==> config.mk <==
export PLATFORM = ihp-sg13g2
export DESIGN_NAME = mod_exp_controller_flat
export DESIGN_NICKNAME = d
export VERILOG_FILES = /design/src/rtl/mod_exp_controller_if.sv /design/src/rtl/mod_exp_controller.sv /design/src/flat_wrapper.sv
export SDC_FILE = /design/constraint.sdc
export NUM_CORES = 2
export LEC_CHECK = 0
export BUFFER_PORTS_ARGS = -buffer_cell sg13g2_buf_2
export CELL_PAD_IN_SITES_DETAIL_PLACEMENT = 0
export CELL_PAD_IN_SITES_GLOBAL_PLACEMENT = 2
export CORE_ASPECT_RATIO = 1.25
export CORE_MARGIN = 30
export CORE_UTILIZATION = 40
export DETAILED_ROUTE_END_ITERATION = 6
export PLACE_DENSITY = 0.93
export SKIP_CTS_REPAIR_TIMING = 1
export SYNTH_ARGS = -nofsm -noshare
export SYNTH_HDL_FRONTEND = slang
export SYNTH_SLANG_ARGS = --single-unit
==> constraint.sdc <==
create_clock -name clock -period 4.8 [get_ports clock]
set_input_delay 0.48 -clock clock [delete_from_list [all_inputs] [get_ports clock]]
set_output_delay 0.48 -clock clock [all_outputs]
set_load 0.03 [all_outputs]
==> src/rtl/mod_exp_controller_if.sv <==
`default_nettype none
// ============================================================================
//  Module      : mod_exp_controller_if
//  Description : Operand / enable / write-strobe bus between the modular
//                exponentiation controller (master) and the multi-cycle
//                modulo unit (slave).
//  Signals     : mod_a      dividend to the modulo unit
//                mod_b      divisor to the modulo unit
//                mod_ena    one-cycle request pulse
//                mod_result remainder returned by the modulo unit
//                mod_done   one-cycle write strobe qualifying mod_result
//  Revision    : 1.0 - initial release
// ============================================================================
interface mod_exp_controller_if #(
    parameter int WIDTH = 32
) ();
    logic [WIDTH-1:0] mod_a;
    logic [WIDTH-1:0] mod_b;
    logic             mod_ena;
    logic [WIDTH-1:0] mod_result;
    logic             mod_done;

    modport master (
        output mod_a,
        output mod_b,
        output mod_ena,
        input  mod_result,
        input  mod_done
    );

    modport slave (
        input  mod_a,
        input  mod_b,
        input  mod_ena,
        output mod_result,
        output mod_done
    );
endinterface
`default_nettype wire

==> src/rtl/mod_exp_controller.sv <==
`default_nettype none
// ============================================================================
//  Module      : mod_exp_controller
//  Description : Computes result = base^exp mod n with right-to-left
//                square-and-multiply. Every reduction is delegated to the
//                external multi-cycle modulo unit over mod_bus.
//  Ports       : clock, reset      rising-edge clock, async active-high reset
//                start             one-cycle request, sampled when idle
//                base, exp, n      operands, captured on accepted start
//                busy              high while an operation is in flight
//                done              one-cycle pulse, result/error valid
//                result, error     outcome, held until the next start
//                mod_bus (master)  mod_a / mod_b / mod_ena / mod_result /
//                                  mod_done to the modulo unit
//  Revision    : 1.0 - initial release
// ============================================================================
module mod_exp_controller #(
    parameter int WIDTH   = 32,
    parameter int TIMEOUT = 256
) (
    input  wire              clock,
    input  wire              reset,
    input  wire              start,
    input  wire [WIDTH-1:0]  base,
    input  wire [WIDTH-1:0]  exp,
    input  wire [WIDTH-1:0]  n,
    output logic             busy,
    output logic             done,
    output logic [WIDTH-1:0] result,
    output logic             error,
    mod_exp_controller_if.master mod_bus
);

    localparam int c_CNT_W = $clog2(TIMEOUT + 1);
    // The timeout decision is taken in the last WAIT cycle so that FINISH
    // (and therefore done) lands exactly TIMEOUT cycles after mod_ena.
    localparam logic [c_CNT_W-1:0] c_CNT_LAST = c_CNT_W'(TIMEOUT - 2);

    typedef enum logic [2:0] {
        ST_IDLE   = 3'd0,
        ST_CHECK  = 3'd1,
        ST_REQ    = 3'd2,
        ST_WAIT   = 3'd3,
        ST_LOOP   = 3'd4,
        ST_FINISH = 3'd5
    } state_t;

    // Destination of the reduction currently in flight.
    typedef enum logic [1:0] {
        OP_REDUCE = 2'd0,
        OP_MUL    = 2'd1,
        OP_SQR    = 2'd2
    } op_t;

    state_t              r_state, w_state_next;
    op_t                 r_op, w_op_next;
    logic [WIDTH-1:0]    r_r, w_r_next;          // accumulator
    logic [WIDTH-1:0]    r_b, w_b_next;          // running base
    logic [WIDTH-1:0]    r_e, w_e_next;          // remaining exponent
    logic [WIDTH-1:0]    r_n, w_n_next;          // captured modulus
    logic [WIDTH-1:0]    r_mod_a, w_mod_a_next;
    logic [WIDTH-1:0]    r_result, w_result_next;
    logic                r_error, w_error_next;
    logic [c_CNT_W-1:0]  r_cnt, w_cnt_next;

    logic [WIDTH-1:0]    w_e_shift;
    logic [WIDTH-1:0]    w_prod_rb;
    logic [WIDTH-1:0]    w_prod_bb;

    // Operands are below n < 2^(WIDTH/2), so the truncated product is exact.
    assign w_e_shift = r_e >> 1;
    assign w_prod_rb = r_r * r_b;
    assign w_prod_bb = r_b * r_b;

    always_ff @(posedge clock or posedge reset) begin
        if (reset) begin
            r_state  <= ST_IDLE;
            r_op     <= OP_REDUCE;
            r_r      <= '0;
            r_b      <= '0;
            r_e      <= '0;
            r_n      <= '0;
            r_mod_a  <= '0;
            r_result <= '0;
            r_error  <= 1'b0;
            r_cnt    <= '0;
        end else begin
            r_state  <= w_state_next;
            r_op     <= w_op_next;
            r_r      <= w_r_next;
            r_b      <= w_b_next;
            r_e      <= w_e_next;
            r_n      <= w_n_next;
            r_mod_a  <= w_mod_a_next;
            r_result <= w_result_next;
            r_error  <= w_error_next;
            r_cnt    <= w_cnt_next;
        end
    end

    always_comb begin
        w_state_next  = r_state;
        w_op_next     = r_op;
        w_r_next      = r_r;
        w_b_next      = r_b;
        w_e_next      = r_e;
        w_n_next      = r_n;
        w_mod_a_next  = r_mod_a;
        w_result_next = r_result;
        w_error_next  = r_error;
        w_cnt_next    = r_cnt;

        case (r_state)
            ST_IDLE: begin
                if (start) begin
                    w_b_next      = base;
                    w_e_next      = exp;
                    w_n_next      = n;
                    w_result_next = '0;
                    w_error_next  = 1'b0;
                    w_state_next  = ST_CHECK;
                end
            end

            ST_CHECK: begin
                if (r_n == '0) begin
                    w_error_next  = 1'b1;
                    w_result_next = '0;
                    w_state_next  = ST_FINISH;
                end else if (r_n == WIDTH'(1)) begin
                    w_result_next = '0;
                    w_state_next  = ST_FINISH;
                end else begin
                    w_r_next     = WIDTH'(1);
                    w_mod_a_next = r_b;
                    w_op_next    = OP_REDUCE;
                    w_state_next = ST_REQ;
                end
            end

            ST_REQ: begin
                w_cnt_next   = '0;
                w_state_next = ST_WAIT;
            end

            ST_WAIT: begin
                if (mod_bus.mod_done) begin
                    if (r_op == OP_MUL) begin
                        w_r_next = mod_bus.mod_result;
                    end else begin
                        w_b_next = mod_bus.mod_result;
                    end
                    w_state_next = ST_LOOP;
                end else if (r_cnt == c_CNT_LAST) begin
                    w_error_next  = 1'b1;
                    w_result_next = '0;
                    w_state_next  = ST_FINISH;
                end else begin
                    w_cnt_next = r_cnt + 1'b1;
                end
            end

            ST_LOOP: begin
                if ((r_op != OP_MUL) && (r_e == '0)) begin
                    w_result_next = r_r;
                    w_state_next  = ST_FINISH;
                end else if ((r_op != OP_MUL) && r_e[0]) begin
                    w_mod_a_next = w_prod_rb;
                    w_op_next    = OP_MUL;
                    w_state_next = ST_REQ;
                end else begin
                    // Consume the current exponent bit, then square only if
                    // bits remain; the final squaring would be discarded.
                    w_e_next = w_e_shift;
                    if (w_e_shift != '0) begin
                        w_mod_a_next = w_prod_bb;
                        w_op_next    = OP_SQR;
                        w_state_next = ST_REQ;
                    end else begin
                        w_result_next = r_r;
                        w_state_next  = ST_FINISH;
                    end
                end
            end

            ST_FINISH: begin
                w_state_next = ST_IDLE;
            end

            default: begin
                w_state_next = ST_IDLE;
            end
        endcase
    end

    assign busy            = (r_state != ST_IDLE) && (r_state != ST_FINISH);
    assign done            = (r_state == ST_FINISH);
    assign result          = r_result;
    assign error           = r_error;
    assign mod_bus.mod_a   = r_mod_a;
    assign mod_bus.mod_b   = r_n;
    assign mod_bus.mod_ena = (r_state == ST_REQ);

endmodule
`default_nettype wire
==> src/flat_wrapper.sv <==
// flat-port wrapper written by rule: the top's interface ports become plain ports
module mod_exp_controller_flat 
#(
    parameter int WIDTH   = 32,
    parameter int TIMEOUT = 256
)
  (clock, reset, start, base, exp, n, busy, done, result, error, mod_bus_mod_a, mod_bus_mod_b, mod_bus_mod_ena, mod_bus_mod_result, mod_bus_mod_done);
  mod_exp_controller_if #(.WIDTH(WIDTH)) mod_bus_i ();
  input  wire clock;
  input  wire reset;
  input  wire start;
  input  wire [WIDTH-1:0] base;
  input  wire [WIDTH-1:0] exp;
  input  wire [WIDTH-1:0] n;
  output logic busy;
  output logic done;
  output logic [WIDTH-1:0] result;
  output logic error;
  output wire logic [$bits(mod_bus_i.mod_a)-1:0] mod_bus_mod_a;
  output wire logic [$bits(mod_bus_i.mod_b)-1:0] mod_bus_mod_b;
  output wire logic [$bits(mod_bus_i.mod_ena)-1:0] mod_bus_mod_ena;
  input wire logic [$bits(mod_bus_i.mod_result)-1:0] mod_bus_mod_result;
  input wire logic [$bits(mod_bus_i.mod_done)-1:0] mod_bus_mod_done;
  assign mod_bus_mod_a = mod_bus_i.mod_a;
  assign mod_bus_mod_b = mod_bus_i.mod_b;
  assign mod_bus_mod_ena = mod_bus_i.mod_ena;
  assign mod_bus_i.mod_result = mod_bus_mod_result;
  assign mod_bus_i.mod_done = mod_bus_mod_done;
  mod_exp_controller #(.WIDTH(WIDTH), .TIMEOUT(TIMEOUT)) u_core (.clock(clock), .reset(reset), .start(start), .base(base), .exp(exp), .n(n), .busy(busy), .done(done), .result(result), .error(error), .mod_bus(mod_bus_i));
endmodule
==> impl_results.md <==
* CTS tree: built
* Via count at 57,000
* DIE AREA at 0.289 mm²
* Area grow syn2layout at 8.45%
* Routed wire length at 260,000 µm
* Global Route Usage Sum at 11.1%
* DP HPWL at 223,000 µm
* Synth Register Bits at 207
* Global placer's final weighted congestion at 0.540
* Deepest clock path buffer count at 3
* Drt initial violations at 4,440
* Largest net degree at the start of global routing at 9
* Worst EP required at 4.95 ns
* Critical Path Most Common Cell: o21ai_1
* Initial antenna violation count at 1
* DR WL/cell at 28.8 µm
* CP startpoint kind: flop
* Max-fanout violation count at 0
* Critical Path AT at 5.19 ns
* Tapcells at 0
* Clock Skew at 0.0282 ns
* Antenna viol nets, final at 0
* Core area at 0.227 mm²
* Fmax at 198 MHz
* CP Max Fanout at 8
* Hold Crit Depth at 2
* RSZ-0062 raised after global routing: yes
* # fillers at 14,900
* Most used DFF post-synth: dfrbpq_1
* Mapped cell area at 0.0913 mm²
* Slowest cell on the critical path: a221oi_1
* Final core occ at 43.5%
* Final Hold Viols at 0
* Violated checks: setup timing
* Placed Area at 0.0967 mm²
* Vias in the first global route at 51,800
* Die width at 487 µm
* Worst Slack Setup Final at -0.245 ns
* Seq/Total Area, Yosys at 11.1%
* Hold Path End: u_core.result[26]
* Max-cap viol count at 0
* Root buf cell: buf_16
* Tcrit/Tclk final at 105%
* Fin Setup TNS at -0.973 ns
* Max Slew Vio Count at 0
* Final nets at 9,177
* Final setup vio count at 5
* Routed vias/inst at 6.30
* Metal2 usage at 29.0%
* First-pass GRT wire length at 379,000 µm
* GR Util Metal4 at 1.12%
* Max incr delay on CP at 0.20 ns
* Distinct cell type count after synthesis at 38
* WS Path Type: flop to flop
* Initial core utilization at 40.1%
* Final design area excluding fillers at 0.0990 mm²
* Worst r2r src: u_core.r_b[3]
* Cells after DPL at 8,943
* Status: complete, but fails checks
* Footprint of the multi-input gates at 0.0703 mm²
* Worst slew margin at 64.5%
* Skew-Pair Late Insertion Delay at 0.28 ns
* Metal3 Track Usage GR at 15.7%
* Warnings, synthesis at 1
* Hold path startpoint: u_core.result[26]
* Die height at 594 µm
* Clk slew on worst S/H paths at 0.03 ns
* Synthesized Nets at 8,157
* Total CTS buffers at 31
* Layout cell share with drive strength beyond 1 at 7.03%
* R2R Setup Slk at -0.24 ns
* R2R Path End: u_core.mod_bus.mod_a[30]
* CTS H-Tree Depth at 2
* First-pass DRT Iterations at 7
* Final Non-Filler Cells at 9,046
* # diodes at 0
* Remaining Overflow, GRT at 0
* Hold crit path type: flop to flop
* Buffers on Ports at 231
* Site Rows at 141
* Mean area per synthesized cell at 11.4 µm²
* Worst Tran Pin Value at 0.889 ns
* Worst Setup End Kind: flop
* GRT busiest layer: Metal2
* Top Ports at 232
* Synth Instances at 8,025
* Sequential Area at 0.0102 mm²
* Clock sink count at 207
* DRC at 0
* Worst R2R Path Depth at 37
* Fin crit period at 5.04 ns
metrics by stage:
stage / worst slack (ns) / hold slack (ns)
after floorplan: 0.465 / 0.282
after global placement: -0.273 / 0.272
after detailed placement: -0.402 / 0.277
after CTS: -0.475 / 0.284
after global routing: -0.664 / 0.296
final: -0.245 / 0.278
sequential cells by signal, indices dropped and copies added (netlist names):
name                  flops
u_core.r_b               32
u_core.error              1
u_core.mod_bus.mod_b     32
u_core.r_state            3
u_core.r_e               32
u_core.result            32
u_core.r_cnt              9
u_core.mod_bus.mod_a     32
u_core.r_r               32
u_core.r_op               2
synth_stat cells, drive strengths merged, types with 78 or more instances:
master | number | area share, %
o21ai | 717 | 7.1
nand3 | 116 | 1.2
or2 | 185 | 1.8
nand4 | 94 | 1.1
and2 | 292 | 2.9
a21oi | 586 | 5.9
inv | 170 | 1.0
nor2 | 671 | 5.3
nand2 | 1347 | 11
nor3 | 78 | 0.79
xor2 | 441 | 7.0
a22oi | 155 | 1.8
nor2b | 86 | 0.85
mux2 | 129 | 2.6
dfrbpq | 207 | 11
nand2b | 138 | 1.4
buf | 919 | 11
a21o | 139 | 1.9
xnor2 | 1340 | 21
worst max-delay path, delay by kind of cell (launching register included):
kind | cells | cell delay, ns
AOI/OAI and AO/OA | 19 | 2.36
xor gates and xnor gates | 5 | 0.69
muxes | 1 | 0.16
buffers and inverters | 8 | 0.96
DFF | 1 | 0.19
and+or+nand+nor | 4 | 0.53
how the worst max path moves through the flow:
stage | from | endpoint | slack [ns] | cells past startpoint
after floorplan | u_core.r_b[6] | u_core.mod_bus.mod_a[31] | 0.47 | 36
after global placement | u_core.r_b[0] | u_core.mod_bus.mod_a[30] | -0.27 | 34
after detailed placement | u_core.r_b[8] | u_core.mod_bus.mod_a[30] | -0.40 | 37
after CTS | u_core.r_b[8] | u_core.mod_bus.mod_a[30] | -0.47 | 37
after global routing | u_core.r_b[3] | u_core.mod_bus.mod_a[30] | -0.66 | 39
final | u_core.r_b[3] | u_core.mod_bus.mod_a[30] | -0.24 | 37
cells by family (layout without fill, tap and decap cells):
logic type,count (synthesis),count (layout),share of synthesized area (%)
compound gates,1666,1666,17.9
flops,207,207,11.1
xor+xnor,1781,1781,28.3
mux,129,129,2.56
buf+inv,1089,2110,11.9
simple gates,3153,3153,28.2
placed cells by master, fill, tap and decap left out, types with 167 or more instances in the layout:
| cell type | synthesis | final |
|---|---|---|
| buf_1 | 557 | 1374 |
| xnor2_1 | 1340 | 1340 |
| nand2_1 | 1330 | 1324 |
| o21ai_1 | 717 | 717 |
| nor2_1 | 668 | 666 |
| a21oi_1 | 576 | 569 |
| xor2_1 | 441 | 441 |
| buf_2 | 165 | 426 |
| and2_1 | 292 | 290 |
| dfrbpq_1 | 207 | 198 |
| or2_1 | 185 | 185 |
| inv_1 | 166 | 167 |
final cells by class:
class / instances / area share (%)
multi-input cells: 6729 / 71.1
inverters: 170 / 0.942
clock inverters: 1 / 0.00550
flip-flops and latches: 207 / 10.3
clock buffers: 33 / 1.51
repair buffers: 1906 / 16.2
per-layer routing:
metal / routed length (µm) / part of all wire [%]
Metal3: 101000 / 39
Metal5: 489 / 0.19
Metal4: 24600 / 9.5
Metal2: 134000 / 52
Power is not shown: default switching activity piles up to over one toggle a cycle in this logic, so the estimate is an artifact.
